$ cat src/rtl/i2c_seq_pkg.sv
// Shared definitions for the multi-channel I2C sequencer: FSM states,
// channel-table field layout and transfer direction constants.
package i2c_seq_pkg;

  typedef enum logic [2:0] {
    ST_IDLE,
    ST_SCAN,
    ST_FETCH,
    ST_GO,
    ST_XFER,
    ST_STOPW,
    ST_DONE
  } seq_state_t;

  // Channel entry layout: {en, rw, nbytes[5:0], dev_add[6:0], rsvd, ptr[7:0]}
  localparam int CFG_EN      = 23;
  localparam int CFG_RW      = 22;
  localparam int CFG_NB_LSB  = 16;
  localparam int CFG_DEV_LSB = 9;
  localparam int CFG_RSVD    = 8;
  localparam int CFG_PTR_LSB = 0;

  localparam logic RW_READ  = 1'b1;
  localparam logic RW_WRITE = 1'b0;

  function automatic logic [5:0] clampBytes(input logic [5:0] n, input int maxBytes);
    return (n > 6'(maxBytes)) ? 6'(maxBytes) : n;
  endfunction

endpackage

$ cat src/rtl/i2c_seq_chan_table.sv
// Channel configuration register file: one synchronous write port for the
// host, one asynchronous read port for the sequencer FSM.
module i2c_seq_chan_table #(
  parameter int NUM_CH = 4,
  parameter int CH_W   = 2
) (
  input  logic            i_clk,
  input  logic            i_reset,
  input  logic            i_wr,
  input  logic [CH_W-1:0] i_wr_ch,
  input  logic [23:0]     i_wr_data,
  input  logic [CH_W-1:0] i_rd_ch,
  output logic [23:0]     o_rd_data
);

  logic [23:0] r_table [NUM_CH];

  // Out-of-range channel indices are dropped when NUM_CH is not a power of 2
  always_ff @(posedge i_clk or posedge i_reset) begin
    if (i_reset) begin
      for (int i = 0; i < NUM_CH; i++) r_table[i] <= '0;
    end else if (i_wr && (int'(i_wr_ch) < NUM_CH)) begin
      r_table[i_wr_ch] <= i_wr_data;
    end
  end

  assign o_rd_data = r_table[i_rd_ch];

endmodule

$ cat src/rtl/i2c_multi_channel_sequencer.sv
// Round-robin sequencer driving one I2C master over a table of channels,
// moving write/read bytes through a shared byte RAM partitioned per channel.
module i2c_multi_channel_sequencer
  import i2c_seq_pkg::*;
#(
  parameter int NUM_CH      = 4,
  parameter int MAX_BYTES   = 8,
  parameter int CH_W        = 2,
  parameter int BY_W        = 3,
  parameter int TIMEOUT_CYC = 50000
) (
  input  logic                 i_clk,
  input  logic                 i_reset,
  input  logic                 i_cfg_w,
  input  logic [CH_W-1:0]      i_cfg_ch,
  input  logic [23:0]          i_cfg_data,
  input  logic                 i_start,
  input  logic                 i_poll_mode,
  output logic                 o_busy,
  output logic                 o_pass_done,
  output logic [NUM_CH-1:0]    o_err_flags,
  input  logic                 i_err_clr,
  output logic [CH_W+BY_W-1:0] o_ram_add,
  output logic [7:0]           o_ram_din,
  output logic                 o_ram_w,
  input  logic [7:0]           i_ram_dout,
  output logic                 o_master_go,
  output logic                 o_master_rw,
  output logic [5:0]           o_master_nbyte,
  output logic [6:0]           o_master_dev,
  output logic [7:0]           o_master_ptr,
  output logic [7:0]           o_master_wdata,
  output logic                 o_master_stop,
  input  logic                 i_master_ready,
  input  logic                 i_master_done,
  input  logic                 i_master_ack,
  input  logic [7:0]           i_master_rdata
);

  localparam int TMO_W = $clog2(TIMEOUT_CYC + 1);
  localparam logic [TMO_W-1:0] TMO_LAST  = TMO_W'(TIMEOUT_CYC - 1);
  localparam logic [CH_W:0]    SWEEP_LEN = (CH_W + 1)'(NUM_CH);
  localparam logic [CH_W-1:0]  CH_LAST   = CH_W'(NUM_CH - 1);

  seq_state_t             r_state;
  logic [CH_W-1:0]        r_ch;
  logic [CH_W:0]          r_visited;
  logic [BY_W-1:0]        r_idx;
  logic [CH_W+BY_W-1:0]   r_ramAdd;
  logic                   r_fetchWait;
  logic [1:0]             r_refetch;
  logic [TMO_W-1:0]       r_tmo;

  logic [23:0]            w_entry;
  logic                   w_en;
  logic [5:0]             w_nbyte;
  logic [CH_W-1:0]        w_chNext;
  logic                   w_store;
  logic                   w_lastByte;
  logic                   w_unusedRsvd;

  i2c_seq_chan_table #(
    .NUM_CH (NUM_CH),
    .CH_W   (CH_W)
  ) u_table (
    .i_clk     (i_clk),
    .i_reset   (i_reset),
    .i_wr      (i_cfg_w),
    .i_wr_ch   (i_cfg_ch),
    .i_wr_data (i_cfg_data),
    .i_rd_ch   (r_ch),
    .o_rd_data (w_entry)
  );

  assign w_en         = w_entry[CFG_EN] && (w_entry[CFG_NB_LSB +: 6] != 6'd0);
  assign w_nbyte      = clampBytes(w_entry[CFG_NB_LSB +: 6], MAX_BYTES);
  assign w_chNext     = (r_ch == CH_LAST) ? '0 : r_ch + 1'b1;
  assign w_lastByte   = (6'(r_idx) == o_master_nbyte - 6'd1);
  assign w_unusedRsvd = w_entry[CFG_RSVD];

  // Read bytes land in RAM in the very cycle the master reports them
  assign w_store   = (r_state == ST_XFER) && i_master_done && i_master_ack &&
                     (o_master_rw == RW_READ);
  assign o_ram_w   = w_store;
  assign o_ram_din = w_store ? i_master_rdata : 8'h00;
  assign o_ram_add = w_store ? {r_ch, r_idx} : r_ramAdd;

  always_ff @(posedge i_clk or posedge i_reset) begin
    if (i_reset) begin
      r_state        <= ST_IDLE;
      r_ch           <= '0;
      r_visited      <= '0;
      r_idx          <= '0;
      r_ramAdd       <= '0;
      r_fetchWait    <= 1'b0;
      r_refetch      <= 2'd0;
      r_tmo          <= '0;
      o_busy         <= 1'b0;
      o_pass_done    <= 1'b0;
      o_err_flags    <= '0;
      o_master_go    <= 1'b0;
      o_master_rw    <= 1'b0;
      o_master_nbyte <= 6'd0;
      o_master_dev   <= 7'd0;
      o_master_ptr   <= 8'd0;
      o_master_wdata <= 8'd0;
      o_master_stop  <= 1'b0;
    end else begin
      o_master_go <= 1'b0;
      o_pass_done <= 1'b0;
      // A flag set later in this block overrides the clear for that channel
      if (i_err_clr) o_err_flags <= '0;

      case (r_state)
        ST_IDLE: begin
          if (i_start) begin
            o_busy    <= 1'b1;
            r_visited <= '0;
            r_state   <= ST_SCAN;
          end
        end

        ST_SCAN: begin
          if (r_visited == SWEEP_LEN) begin
            r_state <= ST_DONE;
          end else begin
            r_visited <= r_visited + 1'b1;
            if (w_en) begin
              o_master_rw    <= w_entry[CFG_RW];
              o_master_nbyte <= w_nbyte;
              o_master_dev   <= w_entry[CFG_DEV_LSB +: 7];
              o_master_ptr   <= w_entry[CFG_PTR_LSB +: 8];
              r_idx          <= '0;
              r_ramAdd       <= {r_ch, {BY_W{1'b0}}};
              r_fetchWait    <= 1'b0;
              r_state        <= (w_entry[CFG_RW] == RW_READ) ? ST_GO : ST_FETCH;
            end else begin
              r_ch <= w_chNext;
            end
          end
        end

        ST_FETCH: begin
          r_fetchWait <= 1'b1;
          if (r_fetchWait) begin
            o_master_wdata <= i_ram_dout;
            r_state        <= ST_GO;
          end
        end

        ST_GO: begin
          if (i_master_ready) begin
            o_master_go <= 1'b1;
            r_tmo       <= '0;
            r_refetch   <= 2'd0;
            r_state     <= ST_XFER;
          end
        end

        // Refetch pipeline: address issued on done, RAM data two cycles later
        ST_XFER: begin
          if (r_refetch == 2'd2) begin
            r_refetch <= 2'd1;
          end else if (r_refetch == 2'd1) begin
            o_master_wdata <= i_ram_dout;
            r_refetch      <= 2'd0;
          end

          if (i_master_done) begin
            r_tmo <= '0;
            if (!i_master_ack || w_lastByte) begin
              if (!i_master_ack) o_err_flags[r_ch] <= 1'b1;
              o_master_stop <= 1'b1;
              r_state       <= ST_STOPW;
            end else begin
              r_idx <= r_idx + 1'b1;
              if (o_master_rw == RW_WRITE) begin
                r_ramAdd  <= {r_ch, r_idx + 1'b1};
                r_refetch <= 2'd2;
              end
            end
          end else if (r_tmo == TMO_LAST) begin
            o_err_flags[r_ch] <= 1'b1;
            o_master_stop     <= 1'b1;
            r_state           <= ST_STOPW;
          end else begin
            r_tmo <= r_tmo + 1'b1;
          end
        end

        ST_STOPW: begin
          if (i_master_ready) begin
            o_master_stop <= 1'b0;
            r_ch          <= w_chNext;
            r_state       <= ST_SCAN;
          end
        end

        ST_DONE: begin
          o_pass_done <= 1'b1;
          r_visited   <= '0;
          if (i_poll_mode) begin
            r_state <= ST_SCAN;
          end else begin
            o_busy  <= 1'b0;
            r_state <= ST_IDLE;
          end
        end

        default: r_state <= ST_IDLE;
      endcase
    end
  end

endmodule
$ cat config.mk
export PLATFORM = ihp-sg13g2
export DESIGN_NAME = i2c_multi_channel_sequencer
export DESIGN_NICKNAME = d
export VERILOG_FILES = /design/src/rtl/i2c_seq_pkg.sv /design/src/rtl/i2c_seq_chan_table.sv /design/src/rtl/i2c_multi_channel_sequencer.sv
export SDC_FILE = /design/constraint.sdc
export NUM_CORES = 1
export LEC_CHECK = 0
export ABC_AREA = 1
export BUFFER_PORTS_ARGS = -buffer_cell sg13g2_buf_2
export CORE_MARGIN = 24
export CORE_UTILIZATION = 50
export CTS_CLUSTER_SIZE = 8
export DETAILED_ROUTE_END_ITERATION = 8
export PLACE_DENSITY = 0.76
export SLEW_MARGIN = 20
export SYNTH_ARGS = -nofsm -noshare
export SYNTH_HDL_FRONTEND = slang
export SYNTH_SLANG_ARGS = --single-unit
export TNS_END_PERCENT = 30
$ cat constraint.sdc
create_clock -name i_clk -period 5.9 [get_ports i_clk]
set_input_delay 0.59 -clock i_clk [delete_from_list [all_inputs] [get_ports i_clk]]
set_output_delay 0.59 -clock i_clk [all_outputs]
set_load 0.05 [all_outputs]
==> reports/results.txt <==
Entering global routing, the biggest net connects 17 pins. The run gives 0 as the number of max-capacitance violations reported. Summing every instance area after synthesis gives 13,500 um2. The max-fanout violation count is 1.

For this block, wires on Metal2 add up to 12,900 um. The detailed router placed 6,057 vias in this run. TritonCTS created 49 clock buffers. Wire segments on Metal4 add up to 350 um in the final route. Pin placement for this block handled 103 I/O pins. The fraction of the yosys area taken by sequential cells is 0.590. The standard cell with the maximum stage delay on the critical path was dfrbpq_1.

Of all cell types, the one taking the most synthesized area is dfrbpq_1. The hold buffer count at CTS is 0. The count of endpoints failing hold in the final timing report is 0, and the die height is 213 um.

The tools report the required time at the endpoint of the critical path as 5.31 ns. In the synthesized netlist the dominant register cell turns out to be dfrbpq_1. In this run the core area contains 42 standard-cell rows. In the final layout, the multi-input gates occupy 4680 um2.

The largest fanout of any net on the critical path was 8; the final clock skew was 0.0210 ns. For the final critical-path setup slack, the log shows 3.34 ns. The clock period could shrink to 2.56 ns.

The clock tree synthesis step divided the H-tree into 5 levels. The checks that failed: fanout limit. In this run the cell area measured after placement is 14,600 um2. The initial core utilization was 0.519; the net count reported at finish was 1,040. The final worst-path cycle share is 0.434, and the number of remaining DRC errors is 0.

The top cell type's share of synthesized area was 0.590; the number of clock sinks was 163. The worst setup path is launched from a register. The critical path capture point type was a primary output. In the layout the commonest cells are dfrbpq_1 (163), nand2_1 (158), o21ai_1 (126). The startpoint identified for the worst register-to-register timing path is r_ch[0].

The logs give 4 for the first-pass iteration count of the detailed router and 0.295 for the portion of total power attributed to the clock network. The synthesized netlist contains 32 unique library cells. After legalization and detailed placement, the total HPWL measured 19,100 um. Registers take 7990 um2.

For the total routing usage reported by global routing, the log shows 0.0746. Final hold analysis gives a worst-case slack of 0.284 ns. The family with the most delay on the worst path was buffers and inverters. The clock transition time at the flip-flop clock pins of the worst setup and hold paths was 0.03 ns. By area the synthesized netlist is led by dfrbpq_1 (59%), nand2_1 (8.5%), o21ai_1 (8.4%).

For the filler cell count, the log shows 1,326. The worst setup path is of the reg2out kind. For the total chip power, the log shows 3.94 mW.

The total number of yosys warnings is 1. The total core area is 26,100 um2, and the number of synthesized register bits is 163. The clock root buffer master was buf_8. The leading cell type in the layout, fill and taps excluded was dfrbpq_1. The run gives 0.491 as the sequential share of power. The design area came out at 16,100 um2. The upper clock frequency limit was 0.390 GHz.

The number of buffers and inverters on the critical path is 5. For this block, the initial DRC count from the detailed router was 280. The critical path data arrival time was 1.97 ns.

The run finished, with violations left. During tapcell insertion the tool placed 0 well taps. The worst setup timing slack at the placement stage is 3.54 ns, and the post-layout instance count excluding filler cells is 990. The number of buffers added on ports was 99.

In this run the worst hold path is classified as reg2reg. On the worst path, the slowest cell contributes a delay of 0.26 ns. Traced cell by cell, the critical path runs through inv_4 > nor2_2 > inv_1 > nor2_1 > nand2_1 > nor2_1 > buf_1 > inv_1 > nor2b_1 > buf_2. The routed design has 25,300 um of wire.

Summed over all layers, the global routing overflow is 0. Proportion of layout cells with a drive suffix above 1: 0.180. The switching part of the total is 0.261, and the overall die area is 45,200 um2. The worst-case IR drop observed on VDD is 6.45 mV. TritonCTS built the clock tree. In this run, placement finished with an instance count of 938. The final standard cell utilization of the core is 0.618. Averaged over all synthesized cells, the footprint is 16.9 um2. The internal power of the cells totals 2.91 mW. Count of antenna diodes in the layout: 0. In this run the worst setup path begins at r_state[2]. The tools report the post-CTS setup-driven buffer insertion count as 0. After detailed routing, the average wire length per cell comes to 25.6 um. The post-route antenna net violation count was 0.

Gates resized during post-CTS repair numbered 0. The analysis attributes to cell leakage a power of 729 nW. The first global-routing pass estimated 39,700 um of wire. Setup repair after global routing left no endpoint under its margin. The initial antenna violation count is 0. The insertion delay to the later sink of the worst-skew pair was 0.38 ns.

Via density per instance: 6.12. Actual transition at the worst max-transition pin: 0.628 ns. The longest clock path from root to sink contains 3 buffers.

The tools report the worst slew margin relative to its limit as 0.749. Setup violations remaining at the end of the flow were counted as 0. Dividing total power by cell area gives a power density of 245 nW/um2. The number of global-route vias before repair was 6,263; the net switching power figure was 1.03 mW.

The final-report max-slew violation count was 0; the width of the die was 213 um. Combinational fraction of design power: 0.214. The highest metal layer used by the detailed router is Metal4.

The signed area change from the synthesized netlist to the final layout is 18.9%, and the number of standard cells after synthesis is 803. For the final routed database, the setup TNS stands at 0 ns. Length of routed Metal3 wiring: 12,100 um. At the end of routability-driven placement, the weighted congestion stood at 0.579. Hold path startpoint: r_ramAdd[2].
==> cell usage after synthesis, types with 9 or more instances <==
master    count
nand3_1      23
nand2_1     158
a21oi_1      34
buf_1        26
dfrbpq_1    163
a21o_1       16
a22oi_1      34
nor2_1       45
nor2b_1      13
o21ai_1     126
nor2_2       10
nor3_1       14
inv_1        72
nand4_1       9
==> state kept, by name, summed over array words and instances (netlist names), 3 cells and up <==
| signal | flops |
|---|---|
| r_idx | 3 |
| o_master_wdata | 8 |
| r_ramAdd | 5 |
| o_master_dev | 7 |
| r_visited | 3 |
| r_tmo | 16 |
| o_err_flags | 4 |
| o_master_nbyte | 4 |
| r_state | 3 |
| u_table.r_table | 92 |
| o_master_ptr | 8 |
==> worst min-delay path, delay by kind of cell (launching register included) <==
kind | cells | cell delay [ns]
flip-flops | 1 | 0.17
AND/OR/NAND/NOR | 2 | 0.08
==> area by class of cell <==
type / count / area share
clock buffers: 49 / 0.0934
multi-input cells: 521 / 0.291
flip-flops and latches: 163 / 0.496
repair buffers: 171 / 0.0882
inverters: 81 / 0.0295
clock inverters: 3 / 0.00101
tie cells: 2 / 0.000902
==> cells by family (layout without fill, tap and decap cells) <==
family	count (synthesis)	after routing	synth area share
simple gates	293	293	0.175
buf+inv	118	304	0.0635
compound gates	213	213	0.153
xor+xnor	7	7	0.00751
other cells	1	2	0.000536
flops	163	163	0.590
mux	8	8	0.0107
==> power groups by stage <==
| stage | registers [mW] | logic [mW] | clock network (mW) |
|---|---|---|---|
| after floorplan | 2.07 | 0.496 | 0 |
| after CTS | 1.93 | 0.848 | 1.17 |
| after global routing | 1.95 | 0.925 | 1.22 |
| final | 1.93 | 0.844 | 1.16 |
| after detailed placement | 1.94 | 0.837 | 0 |
| after global placement | 1.94 | 0.823 | 0 |
==> per-layer routing <==
| layer | track usage | vias to the layer above |
|---|---|---|
| Metal5 | 0 | - |
| Metal2 | 0.176 | 2793 |
| Metal1 | - | 3176 |
| Metal3 | 0.127 | 88 |
| Metal4 | 0.000389 | 0 |
==> path summary, 6_finish.rpt <==
path / to / slack (ns) / cells after the start
max in group asynchronous: u_table.r_table[69] / 3.93 / 9
min: r_ramAdd[2] / 0.28 / 2
min in group asynchronous: o_master_dev[6] / 0.56 / 2
min reg2reg: r_ramAdd[2] / 0.28 / 2
max reg2reg: o_master_dev[4] / 3.58 / 18
max: o_ram_din[3] / 3.34 / 10
No activity file was read; power rests on OpenSTA's default activity.
